**src/rtl/guess_scorer.sv**
```systemverilog
// Iterative Mastermind scorer: 4 exact-compare cycles, then 16 partial-compare cycles, then a FINISH cycle.
// Result and done are visible 21 edges after start is sampled; start is ignored while busy, clear aborts.
module guess_scorer #(
  parameter logic [6:0] HEX_BLANK = 7'h7F
) (
  input  logic       CLOCK_50,
  input  logic       reset_n,
  input  logic       start,
  input  logic       clear,
  input  logic [3:0] target [3:0],
  input  logic [3:0] guess  [3:0],
  output logic       busy,
  output logic       done,
  output logic [2:0] exact,
  output logic [2:0] partial,
  output logic       win,
  output logic [6:0] HEX1,
  output logic [6:0] HEX0
);

  typedef enum logic [1:0] {S_IDLE, S_EXACT, S_PARTIAL, S_FINISH} state_t;

  state_t     state_q, state_d;
  logic [3:0] t_s_q [4];
  logic [3:0] t_s_d [4];
  logic [3:0] g_s_q [4];
  logic [3:0] g_s_d [4];
  logic [3:0] ut_q, ut_d, ug_q, ug_d;
  logic [1:0] i_q, i_d, j_q, j_d;
  logic [2:0] ex_w_q, ex_w_d, pa_w_q, pa_w_d;
  logic [2:0] exact_q, exact_d, partial_q, partial_d;
  logic       shown_q, shown_d, done_q, done_d;

  function automatic logic [6:0] seg(input logic [2:0] v);
    case (v)
      3'd0:    seg = 7'b1000000;
      3'd1:    seg = 7'b1111001;
      3'd2:    seg = 7'b0100100;
      3'd3:    seg = 7'b0110000;
      3'd4:    seg = 7'b0011001;
      default: seg = HEX_BLANK;
    endcase
  endfunction

  always_comb begin
    state_d   = state_q;
    t_s_d     = t_s_q;
    g_s_d     = g_s_q;
    ut_d      = ut_q;
    ug_d      = ug_q;
    i_d       = i_q;
    j_d       = j_q;
    ex_w_d    = ex_w_q;
    pa_w_d    = pa_w_q;
    exact_d   = exact_q;
    partial_d = partial_q;
    shown_d   = shown_q;
    done_d    = 1'b0;
    if (clear) begin
      state_d   = S_IDLE;
      exact_d   = 3'd0;
      partial_d = 3'd0;
      shown_d   = 1'b0;
    end else begin
      case (state_q)
        S_IDLE: begin
          if (start) begin
            t_s_d   = target;
            g_s_d   = guess;
            ut_d    = 4'd0;
            ug_d    = 4'd0;
            ex_w_d  = 3'd0;
            pa_w_d  = 3'd0;
            i_d     = 2'd0;
            j_d     = 2'd0;
            state_d = S_EXACT;
          end
        end
        S_EXACT: begin
          if (t_s_q[i_q] == g_s_q[i_q]) begin
            ex_w_d     = ex_w_q + 3'd1;
            ut_d[i_q]  = 1'b1;
            ug_d[i_q]  = 1'b1;
          end
          i_d = i_q + 2'd1;
          if (i_q == 2'd3) begin
            j_d     = 2'd0;
            state_d = S_PARTIAL;
          end
        end
        S_PARTIAL: begin
          // i walks the guess (outer), j walks the target (inner)
          if (!ug_q[i_q] && !ut_q[j_q] && g_s_q[i_q] == t_s_q[j_q]) begin
            pa_w_d    = pa_w_q + 3'd1;
            ug_d[i_q] = 1'b1;
            ut_d[j_q] = 1'b1;
          end
          j_d = j_q + 2'd1;
          if (j_q == 2'd3) begin
            i_d = i_q + 2'd1;
            if (i_q == 2'd3) state_d = S_FINISH;
          end
        end
        S_FINISH: begin
          exact_d   = ex_w_q;
          partial_d = pa_w_q;
          shown_d   = 1'b1;
          done_d    = 1'b1;
          state_d   = S_IDLE;
        end
        default: state_d = S_IDLE;
      endcase
    end
  end

  always_ff @(posedge CLOCK_50 or negedge reset_n) begin
    if (!reset_n) begin
      state_q <= S_IDLE;
      for (int k = 0; k < 4; k++) begin
        t_s_q[k] <= 4'd0;
        g_s_q[k] <= 4'd0;
      end
      ut_q      <= 4'd0;
      ug_q      <= 4'd0;
      i_q       <= 2'd0;
      j_q       <= 2'd0;
      ex_w_q    <= 3'd0;
      pa_w_q    <= 3'd0;
      exact_q   <= 3'd0;
      partial_q <= 3'd0;
      shown_q   <= 1'b0;
      done_q    <= 1'b0;
    end else begin
      state_q   <= state_d;
      t_s_q     <= t_s_d;
      g_s_q     <= g_s_d;
      ut_q      <= ut_d;
      ug_q      <= ug_d;
      i_q       <= i_d;
      j_q       <= j_d;
      ex_w_q    <= ex_w_d;
      pa_w_q    <= pa_w_d;
      exact_q   <= exact_d;
      partial_q <= partial_d;
      shown_q   <= shown_d;
      done_q    <= done_d;
    end
  end

  assign busy    = (state_q != S_IDLE);
  assign done    = done_q;
  assign exact   = exact_q;
  assign partial = partial_q;
  assign win     = shown_q && (exact_q == 3'd4);
  assign HEX1    = shown_q ? seg(exact_q)   : HEX_BLANK;
  assign HEX0    = shown_q ? seg(partial_q) : HEX_BLANK;

endmodule

```
**config.mk**
```make
export PLATFORM = asap7
export DESIGN_NAME = guess_scorer
export DESIGN_NICKNAME = d
export VERILOG_FILES = /design/src/rtl/guess_scorer.sv
export SDC_FILE = /design/constraint.sdc
export NUM_CORES = 1
export LEC_CHECK = 0
export ABC_AREA = 1
export BUFFER_PORTS_ARGS = -buffer_cell BUFx3_ASAP7_75t_R
export CAP_MARGIN = 20
export CORE_MARGIN = 1
export CORE_UTILIZATION = 37
export CORNER = BC
export CTS_BUF_LIST = BUFx8_ASAP7_75t_R
export DETAILED_ROUTE_END_ITERATION = 8
export HOLD_SLACK_MARGIN = 15.0
export PLACE_DENSITY = 0.56
export SYNTH_ARGS = -nofsm -noshare
export SYNTH_HDL_FRONTEND = slang
export SYNTH_SLANG_ARGS = --single-unit
```
**constraint.sdc**
```tcl
# times in ps, capacitances in fF
create_clock -name CLOCK_50 -period 669 [get_ports CLOCK_50]
set_input_delay 133.8 -clock CLOCK_50 [delete_from_list [all_inputs] [get_ports CLOCK_50]]
set_output_delay 133.8 -clock CLOCK_50 [all_outputs]
set_load 2 [all_outputs]
```
; After elaboration in Yosys (flattened, before gate mapping)
; Index checks and enable logic that the tools add are counted.
[word_totals]
ff_bits = 60
word_cells = 133
[op_classes]
addsub = 4
magnitude_cmp = 6
eq_ne = 24
n_mux = 52
n_bitwise = 6
reduce_logical = 22
[op_table]
columns = cell, count
row1 = case mux 7 bit (5 select lines), 2
row2 = 2-to-1 mux 4 bit, 11
row3 = binary-select mux 4 bit (select 2 bit), 3
row4 = case mux 4 bit (3 select lines), 2
row5 = 2-to-1 mux 3 bit, 7
row6 = AND reduction 4 bit, 5
row7 = 2-to-1 mux 2 bit, 8
row8 = 2-to-1 mux 7 bit, 2
row9 = "== test 3 x 2 -> 1 bit, second input constant", 4
row10 = "inequality test 3 bit, second input constant", 4
row11 = OR 4 bit, 3
row12 = case mux 2 bit (3 select lines), 2
row13 = case mux 3 bit (2 select lines), 2
row14 = "inequality test 2 bit, second input constant", 5
row15 = "== test 2 bit, second input constant", 4
row16 = == test 4 bit, 2
row17 = 2-to-1 mux 1 bit, 8
row18 = case mux 2 bit (4 select lines), 1
row19 = nonzero test 2 bit, 4
row20 = "adder 3 x 1 -> 3 bit, second input constant", 2
row21 = "== test 3 x 1 -> 1 bit, second input constant", 2
row22 = "== test 3 bit, second input constant", 2
row23 = "greater-or-equal comparator 3 bit, second input constant", 2
row24 = logical NOT 3 bit, 2
row25 = other kinds (14), 25

; Logic depth before layout (Yosys ltp)
; Gate-level depths: netlist of run 1.
[logic_depth]
ltp_word = 8
mapped_depth = 13
depth_no_buf = 11

; Worst setup path before layout of run 1
; No wires, ideal clock.
[synth_timing]
path_type = input-to-reg
start = input port start
end = register t_s_q[11] (netlist name)
setup_ps = 14.7
arrival_time_ps = 244.8
required_time_ps = 654.3
path_slack_ps = 409.5
stages = 6
n_path_buf = 2
path_cell_list = INVx1 OR4x1 BUFx2 BUFx2 NAND2x1 OA21x2
[synth_between]
elab_chain_cells = 1
[synth_lines]
columns = item, line_no
row1 = "start, declared", 8  ; input logic start,
row2 = AND reduction 3 bit (no line), --
row3 = "end signal, assigned", 135  ; t_s_q <= t_s_d;
row4 = "end, declared", 24  ; logic [3:0] t_s_q [4];
; No other way between the ends.
; A chain may end at the register's enable or synchronous reset.

; Final worst setup path of run 1
[layout_timing]
start = register i_q[0]
end = register pa_w_q[1]
[layout_between]
elab_chain_cells = 8
elab_cells_between_ends = 12
classes_between = eq/ne (2) / mux (5) / bitwise (1) / reduce/logical (4)
[layout_lines]
columns = item, line_no
row1 = "start, declared", 29  ; logic [1:0] i_q, i_d, j_q, j_d;
row2 = "start signal, assigned", 139  ; i_q <= i_d;
row3 = NOT 2 -> 3 bit (not written as such), 93  ; if (!ug_q[i_q] && !ut_q[j_q] && g_s_q[i_q] == t_s_q[j_q]) begin
row4 = binary-select mux 4 bit (select 2 bit), 93
row5 = 2-to-1 mux 4 bit (not written as such) (2 in a row), 93
row6 = == test 4 bit, 93
row7 = logical AND 1 bit *, 93
row8 = inequality test 2 bit (no line) *, --
row9 = AND reduction 4 bit (no line) *, --
row10 = "end signal, assigned", 142  ; pa_w_q <= pa_w_d;
row11 = "end, declared", 30  ; logic [2:0] ex_w_q, ex_w_d, pa_w_q, pa_w_d;
; Every way passes the cells marked *; elsewhere a longest branch is shown, timed or not. The select of a mux whose other input is x is not followed.

==> results.sh, run 1 <==
export IMPL_ant_nets=0
export IMPL_dieHeight_um=14.9
export IMPL_final_cell_area_sq_um=71.4
export IMPL_post_drt_wl_per_cell_um=1.71
export IMPL_grt_pass1_wl_um=1860
export IMPL_postCtsResizedCells=0
export IMPL_crit_fanout=23
export IMPL_synthesis_area_sq_um=61.5
export IMPL_grt_max_degree=65
export IMPL_postPlaceCellArea_sq_um=69.1
export IMPL_drive_gt1_share_pct=29.7
export IMPL_synth_comb_area_leader="simple AND/OR/NAND/NOR gates"
export IMPL_cp_required_ps=697
export IMPL_finalHoldViolCount=0
export IMPL_cp_top_family="flip-flops"
export IMPL_fin_hold_ws_ps=49.9
export IMPL_power_total_w=0.000933
export IMPL_maxCapViolCount=0
export IMPL_pin_count=59
export IMPL_max_freq_mhz=2660
export IMPL_dr_pass1_iters=4
export IMPL_cts_setup_buffers=0
export IMPL_yosys_top_cells_area="DFFASRHQNx1 (37%), NOR2x1 (8.8%), OAI21x1 (7.8%)"
export IMPL_slew_viol_final=0
export IMPL_synth_cell_types=34
export IMPL_clk_pin_slew_ps=11
export IMPL_clk_latency_ps=41
export IMPL_ys_ff_latch=60
export IMPL_syn_area_per_cell_sq_um=0.142
export IMPL_synth_top_area_cell="DFFASRHQNx1"
export IMPL_row_count=47
export IMPL_path_common_cell="NAND2x1"
export IMPL_overflow=0
export IMPL_cts_buffer_depth=2
export IMPL_fin_crit_ps=376
export IMPL_ys_seq_area_share_pct=37.0
export IMPL_yosys_area_share_simple_pct=30.1
export IMPL_m3_usage_pct=12.6
export IMPL_relSlewSlack_pct=32.1
export IMPL_hold_buffers=0
export IMPL_n_fill_cell=833
export IMPL_vias=3790
export IMPL_cts_sinks=60
export IMPL_crit_chain="INVx11, NOR2x1, NAND2x1, NAND2x1, AO21x1, NOR2x1, NAND2x1, OAI21x1, NAND3x1, NAND2x2"
export IMPL_finalSetupViolCount=0
export IMPL_drt_m2_wl_um=440
export IMPL_drt_vias_per_instance=5.95
export IMPL_die_width_um=14.9
export IMPL_leakagePower_nw=39.5
export IMPL_post_synth_inst_count=433
export IMPL_dr_wl_m3_um=541
export IMPL_synth_compound_area_share_pct=20.6
export IMPL_yosysWarnings=1
export IMPL_cts_root_buf="BUFx8"
export IMPL_cp_arrival_ps=404
export IMPL_finalSetupTns_ps=0
export IMPL_io_buffers=58
export IMPL_max_stage_delay_ps=124
export IMPL_layout_nets=576
export IMPL_first_global_vias=3788
export IMPL_use_m2_pct=14.4
export IMPL_cp_start_kind="register"
export IMPL_drtIter0Drc=112
export IMPL_final_period_utilization_pct=56.2
export IMPL_diodes=0
export IMPL_min_path_type="reg2reg"
export IMPL_start_util_pct=37.7
export IMPL_use_m4_pct=2.27
export IMPL_end_kind="register"
export IMPL_clock_skew_final_ps=2.29
export IMPL_ir_drop_mv=2.37
export IMPL_synth_xor_area_share_pct=3.39
export IMPL_path_buf_inv=1
export IMPL_setup_worst_path_class="reg2reg"
export IMPL_rsz0062_at_grt="false"
export IMPL_yosys_area_top_type_share_pct=37.0
export IMPL_numCtsBuffers=9
export IMPL_die_area_sq_um=222
export IMPL_tightest_slew_ps=217
export IMPL_core_sq_um=163
export IMPL_cts_tree="built"
export IMPL_grtUsageTotal_pct=6.45
export IMPL_hpwl_um=818
export IMPL_drc=0
export IMPL_syn_to_final_growth_pct=16.0
export IMPL_gp_congestion=0.527
export IMPL_htree_levels=3
export IMPL_dr_wl_m4_um=66
export IMPL_status="finished, final reports clean"
export IMPL_busiest_layer="M2"
export IMPL_power_density_mw_per_mm2=13100
export IMPL_slowest_stage="DFFASRHQNx1"
export IMPL_synthAdderAreaFrac_pct=0
export IMPL_wirelength_um=1090
state kept, by name, indices dropped and copies added, names as in the netlist:
name / cells
g_s_q: 16
ug_q: 4
ex_w_q: 3
shown_q: 1
ut_q: 4
partial: 3
t_s_q: 16
exact: 3
j_q: 2
done: 1
i_q: 2
pa_w_q: 3
state_q: 2
per-stage QoR:
stage	setup WS, ps	cells	util (%)
2_1_floorplan	410	492	-
3_3_place_gp	299	622	42.3
3_5_place_dp	295	623	42.4
4_1_cts	293	637	43.8
5_1_grt	278	637	43.8
6_report	293	637	43.8
routing by layer:
metal,part of all wire [%],vias to the layer above
M7,0,-
M6,0,0
M5,3.6,0
M4,6.1,44
M3,50,145
M2,40,2073
M1,-,1528
cell usage after synthesis, drive strengths merged:
cell type  instances
INV               48
AND3              13
NAND3             12
TIEHI              1
OA211              1
BUF               23
OR4                2
OAI21             41
AO32               4
XNOR2              8
DFFASRHQN         60
NAND2             72
AOI22              4
NOR2              67
AOI21              3
NOR3               1
AND2               6
OA21              40
XOR2               4
AO22               6
AO21              17
path summary, 6_finish.rpt:
path	startpoint	endpoint	slack, ps	cells after the start
worst max-delay path	i_q[0]$_DFFE_PN0P_	pa_w_q[1]$_DFFE_PN0P_	293	10
worst min-delay path	g_s_q[7]$_DFFE_PN0P_	g_s_q[7]$_DFFE_PN0P_	50	2
worst max register to register	i_q[0]$_DFFE_PN0P_	pa_w_q[1]$_DFFE_PN0P_	293	10
worst min register to register	g_s_q[7]$_DFFE_PN0P_	g_s_q[7]$_DFFE_PN0P_	50	2
max in group asynchronous	reset_n	g_s_q[12]$_DFFE_PN0P_	522	1
min in group asynchronous	reset_n	ut_q[3]$_DFFE_PN0P_	116	1
worst register-to-register path, delay by kind of cell (launching register included):
kind / cells / stage delay (ps)
buffers and inverters: 1 / 39
AND/OR/NAND/NOR: 7 / 107
flip-flops: 1 / 124
AO/OA/AOI/OAI: 2 / 93
layout by cell type, fill, tap and decap left out, drive strengths merged, types with 2 or more instances in the layout:
cell type	count
NAND3	12
XOR2	4
TIEHI	60
BUF	72
AND2	6
AOI21	3
OAI21	41
OR4	2
AO32	4
NAND2	72
NOR2	67
AO22	6
AOI22	4
OA21	40
AO21	17
XNOR2	8
AND3	13
INV	50
DFFASRHQN	60
area by class of cell:
cell class | instances | area (sq um) | area share (%)
timing repair buffer | 60 | 5.37 | 7.52
tap | 94 | 2.74 | 3.84
multi-input combinational | 301 | 33.3 | 46.7
clock buffer | 12 | 2.10 | 2.94
inverter | 48 | 2.36 | 3.31
sequential | 60 | 22.7 | 31.9
clock inverter | 2 | 0.117 | 0.163
tie | 60 | 2.62 | 3.68
power breakdown:
group	switching, W	internal (W)
combinational	0.000288	0.000240
sequential	0.0000776	0.000197
clock	0.0000499	0.0000814
cell families after synthesis:
logic type / Yosys count
compound gates: 116
xor+xnor: 12
buf+inv: 71
flops: 60
other cells: 1
simple gates: 173
(Power assumes the default switching activity.)
==> inputs of run 2 (changes only) <==
Clock period 669 ps to 390 ps, I/O delays scaled along.
==> run 2 against run 1 <==
  * Setup slack got worse by 200 ps
  * Highest routed layer unchanged
  * Count of clock-buffer cells in the layout did not move
  * First-iteration DRC count fell by 35%
  * Routed wire length rose by 2.7%
  * Core utilization rose by 0.36 points
==> results.sh, run 2 (synthesis results as in run 1) <==
export IMPL_status="finished, final reports clean"
export IMPL_cp_start_kind="register"
export IMPL_postPlaceCellArea_sq_um=69.6
export IMPL_power_density_mw_per_mm2=22400
export IMPL_diodes=0
export IMPL_cts_buffer_depth=2
export IMPL_ant_nets=0
export IMPL_row_count=47
export IMPL_cts_root_buf="BUFx8"
export IMPL_finalSetupViolCount=0
export IMPL_crit_fanout=13
export IMPL_place_inst=627
export IMPL_min_path_type="in2reg"
export IMPL_die_area_sq_um=222
export IMPL_wirelength_um=1120
export IMPL_switchingPower_w=0.000726
export IMPL_rsz0062_at_grt="false"
export IMPL_clock_power_share_pct=14.5
export IMPL_numCtsBuffers=9
export IMPL_intPower_w=0.000885
export IMPL_tightest_slew_ps=163
export IMPL_grt_pass1_wl_um=1830
export IMPL_seq_power_share_pct=28.2
export IMPL_fin_cells=643
export IMPL_final_period_utilization_pct=76.0
export IMPL_ir_drop_mv=4.45
export IMPL_fin_crit_ps=296
export IMPL_drt_m2_wl_um=456
export IMPL_layout_nets=580
export IMPL_core_sq_um=163
export IMPL_dr_pass1_iters=2
export IMPL_final_cell_area_sq_um=71.9
export IMPL_cp_required_ps=416
export IMPL_drc=0
export IMPL_gp_congestion=0.536
export IMPL_grtUsageTotal_pct=6.46
export IMPL_end_kind="register"
export IMPL_cp_arrival_ps=322
export IMPL_cts_sinks=60
export IMPL_leakagePower_nw=40.2
export IMPL_grt_max_degree=61
export IMPL_layout_common_cells="NOR2x1 (62), BUFx3 (62), DFFASRHQNx1 (60), TIEHIx1 (60), NAND2x1 (51)"
export IMPL_relSlewSlack_pct=48.9
export IMPL_pin_count=59
export IMPL_postCtsResizedCells=0
export IMPL_pwr_share_comb_pct=57.2
export IMPL_max_freq_mhz=3380
export IMPL_overflow=0
export IMPL_die_width_um=14.9
export IMPL_setup_worst_path_class="reg2reg"
export IMPL_reg_largest_list="g_s_q x16, t_s_q x16"
export IMPL_finalHoldViolCount=0
export IMPL_hold_buffers=0
export IMPL_dr_wl_m3_um=565
export IMPL_sw_frac_of_total_pct=45.0
export IMPL_clock_skew_final_ps=2.46
export IMPL_syn_to_final_growth_pct=16.9
export IMPL_first_global_vias=3741
export IMPL_clk_pin_slew_ps=11
export IMPL_r2r_slack_ps=94
export IMPL_clk_latency_ps=41
export IMPL_maxCapViolCount=0
export IMPL_cts_tree="built"
export IMPL_finalSetupTns_ps=0
export IMPL_drt_vias_per_instance=6.07
export IMPL_start_util_pct=37.7
export IMPL_htree_levels=3
export IMPL_hpwl_um=851
export IMPL_io_buffers=58
export IMPL_cts_setup_buffers=0
export IMPL_dieHeight_um=14.9
export IMPL_vias=3902
export IMPL_drive_gt1_share_pct=30.4
export IMPL_slew_viol_final=0
export IMPL_drtIter0Drc=73
export IMPL_post_drt_wl_per_cell_um=1.74
export IMPL_dr_wl_m4_um=56
==> run 2: changes by cell type in the layout (fill, tap and decap cells not counted), sizes merged <==
cell,change
BUF,+4
INV,+2
==> run 2: per-layer routing <==
layer	GRT usage, %	vias to the layer above	share of wire, %
M1	-	1532	-
M2	14.1	2194	41
M3	12.9	133	51
M4	2.19	43	5.0
M5	2.46	0	3.4
M6	0	0	0
M7	0	-	0
==> run 2: area by class of cell <==
| class | instances | area (sq um) |
|---|---|---|
| Fill cell | 830 | 91.2 |
| Multi-Input combinational cell | 301 | 33.3 |
| Sequential cell | 60 | 22.7 |
| Timing Repair Buffer | 64 | 5.80 |
| Tap cell | 94 | 2.74 |
| Tie cell | 60 | 2.62 |
| Inverter | 48 | 2.36 |
| Clock buffer | 12 | 2.10 |
| Clock inverter | 4 | 0.262 |
==> run 2: power groups by stage <==
stage / combinational (W) / sequential (W) / clock [W]
floorplan: 0.000902 / 0.000425 / 0
global placement: 0.000912 / 0.000460 / 0
detailed placement: 0.000923 / 0.000461 / 0
CTS: 0.000926 / 0.000457 / 0.000239
global route: 0.000966 / 0.000463 / 0.000247
finish: 0.000922 / 0.000455 / 0.000234
==> run 2: worst paths after layout <==
kind | from | cells past startpoint | to
min | guess[12] | 2 | g_s_q[12]$_DFFE_PN0P_
min reg2reg | g_s_q[11]$_DFFE_PN0P_ | 2 | g_s_q[11]$_DFFE_PN0P_
max | j_q[0]$_DFFE_PN0P_ | 10 | ug_q[0]$_DFFE_PN0P_
max reg2reg | j_q[0]$_DFFE_PN0P_ | 10 | ug_q[0]$_DFFE_PN0P_
max in group asynchronous | reset_n | 1 | i_q[0]$_DFFE_PN0P_
min in group asynchronous | reset_n | 1 | ut_q[0]$_DFFE_PN0P_
==> run 2: through the flow <==
stage	total power, W	utilization [%]	setup slack (ps)	hold WS (ps)
after global routing	0.00168	44.1	83.3	47.5
final	0.00161	44.1	93.8	49.9
after floorplan	0.00133	-	162	47.0
after CTS	0.00162	44.1	94.4	48.8
after global placement	0.00137	42.5	93.0	49.9
after detailed placement	0.00138	42.7	96.2	50.1
==> run 2: worst max-delay path, stage by stage, from the launching register on <==
cell	delay [ps]
DFFASRHQNx1	79
INVx2	38
NOR2x1	20
AOI22x1	17
NAND2x1	12
XNOR2x1	11
NAND2x1	11
OAI21x1	30
BUFx3	37
NAND3x1	15
NAND2x2	9
==> inputs of run 3 (changes only) <==
Clock period 390 ps to 300 ps, I/O delays scaled along.
==> run 3 against run 2 <==
  * Flip-flop and latch count unchanged
  * Core utilization hardly changed
  * Combinational power up 31%
  * Maximum frequency rose by 9.5%
  * Setup slack worse by 64 ps
  * Count of clock-buffer cells in the layout down 3
  * Critical path type unchanged
==> results.sh, run 3 (synthesis results as in run 1) <==
export IMPL_status="finished, final reports clean"
export IMPL_row_count=47
export IMPL_end_kind="register"
export IMPL_drive_gt1_share_pct=31.0
export IMPL_vias=3865
export IMPL_min_path_type="in2reg"
export IMPL_wirelength_um=1100
export IMPL_crit_fanout=18
export IMPL_hold_buffers=0
export IMPL_relSlewSlack_pct=54.1
export IMPL_layout_common_cells="BUFx3 (68), NOR2x1 (62), DFFASRHQNx1 (60), TIEHIx1 (60), NAND2x1 (51)"
export IMPL_cts_root_buf="BUFx8"
export IMPL_switchingPower_w=0.000946
export IMPL_finalHoldViolCount=0
export IMPL_fin_crit_ps=271
export IMPL_cts_sinks=60
export IMPL_clk_latency_ps=42
export IMPL_clock_skew_final_ps=4.06
export IMPL_dr_pass1_iters=3
export IMPL_power_density_mw_per_mm2=28600
export IMPL_grtUsageTotal_pct=6.51
export IMPL_pwr_share_comb_pct=58.9
export IMPL_pin_count=59
export IMPL_cp_required_ps=326
export IMPL_max_freq_mhz=3700
export IMPL_drt_vias_per_instance=5.96
export IMPL_final_period_utilization_pct=90.2
export IMPL_setup_worst_path_class="reg2reg"
export IMPL_cts_setup_buffers=0
export IMPL_ir_drop_mv=5.11
export IMPL_dr_wl_m4_um=62
export IMPL_io_buffers=58
export IMPL_dr_wl_m3_um=553
export IMPL_grt_pass1_wl_um=1870
export IMPL_core_sq_um=163
export IMPL_ant_nets=0
export IMPL_drt_m2_wl_um=450
export IMPL_hpwl_um=856
export IMPL_post_route_util_pct=44.1
export IMPL_reg_largest_list="g_s_q x16, t_s_q x16"
export IMPL_cp_start_kind="register"
export IMPL_finalSetupViolCount=0
export IMPL_cts_tree="built"
export IMPL_dieHeight_um=14.9
export IMPL_seq_power_share_pct=27.8
export IMPL_drtIter0Drc=37
export IMPL_start_util_pct=37.7
export IMPL_multiInputGateArea_sq_um=33.3
export IMPL_maxCapViolCount=0
export IMPL_die_area_sq_um=222
export IMPL_leakagePower_nw=40.4
export IMPL_postCtsResizedCells=0
export IMPL_rsz0062_at_grt="false"
export IMPL_die_width_um=14.9
export IMPL_cp_arrival_ps=296
export IMPL_clk_pin_slew_ps=12
export IMPL_drc=0
export IMPL_finalSetupTns_ps=0
export IMPL_numCtsBuffers=9
export IMPL_post_drt_wl_per_cell_um=1.70
export IMPL_htree_levels=3
export IMPL_clock_power_share_pct=13.3
export IMPL_cts_buffer_depth=2
export IMPL_n_fill_cell=835
export IMPL_overflow=0
export IMPL_intPower_w=0.00111
export IMPL_syn_to_final_growth_pct=16.9
export IMPL_sw_frac_of_total_pct=46.0
export IMPL_first_global_vias=3755
export IMPL_diodes=0
export IMPL_seqCellArea_sq_um=22.7
export IMPL_gp_congestion=0.540
export IMPL_tightest_slew_ps=147
export IMPL_grt_max_degree=61
export IMPL_layout_nets=585
export IMPL_slew_viol_final=0
export IMPL_final_common_cell="BUFx3"
==> run 3: layer usage <==
layer	share of wire [%]	GRT usage [%]	vias to the layer above
M7	0	0	-
M5	3.4	2.26	0
M1	-	-	1544
M4	5.6	2.34	38
M6	0	0	0
M2	41	14.5	2143
M3	50	12.7	140
==> run 3: worst max-delay path, cell delays in order (launching register included) <==
cell         delay [ps]
DFFASRHQNx1          43
BUFx3                32
INVx11               16
NOR2x1               18
NAND2x1              10
NAND2x1               9
AO21x1               13
NOR2x1                8
NAND2x1              13
INVx1                 9
AOI21x1              41
OAI21x1              18
NAND2x2              12
==> run 3: path summary, 6_finish.rpt <==
| kind | startpoint | slack, ps | to | depth (start not counted) |
|---|---|---|---|---|
| setup / recovery | i_q[0]$_DFFE_PN0P_ | 29 | ut_q[0]$_DFFE_PN0P_ | 12 |
| hold / removal | guess[5] | 31 | g_s_q[5]$_DFFE_PN0P_ | 2 |
| setup reg to reg | i_q[0]$_DFFE_PN0P_ | 29 | ut_q[0]$_DFFE_PN0P_ | 12 |
| hold reg to reg | g_s_q[11]$_DFFE_PN0P_ | 50 | g_s_q[11]$_DFFE_PN0P_ | 2 |
| max in group asynchronous | reset_n | 226 | g_s_q[6]$_DFFE_PN0P_ | 1 |
| min in group asynchronous | reset_n | 40 | ut_q[2]$_DFFE_PN0P_ | 1 |
==> run 3: area by class of cell <==
class	instances	area share [%]
well taps	94	3.81
inverters	48	3.28
clock inverters	7	0.709
repair buffers	69	8.47
clock buffers	9	2.19
flip-flops and latches	60	31.6
multi-input cells	301	46.3
tie cells	60	3.65
==> run 3: power groups by stage <==
stage,Sequential (W),Clock (W),Combinational (W)
2_1_floorplan,0.000553,0,0.00117
3_3_place_gp,0.000580,0,0.00121
3_5_place_dp,0.000580,0,0.00122
4_1_cts,0.000575,0.000280,0.00122
5_1_grt,0.000582,0.000290,0.00127
6_report,0.000572,0.000274,0.00121
==> run 3: through the flow <==
step	cells	power, W	hold WS (ps)	setup WS, ps	area (sq um)
2_1_floorplan	492	0.00173	43.1	72.0	64.1
6_report	648	0.00206	31.2	29.5	72.0
3_3_place_gp	632	0.00179	49.8	39.1	69.9
3_5_place_dp	632	0.00180	49.6	35.3	69.9
5_1_grt	648	0.00215	28.5	15.6	72.0
4_1_cts	648	0.00208	30.5	33.4	72.0
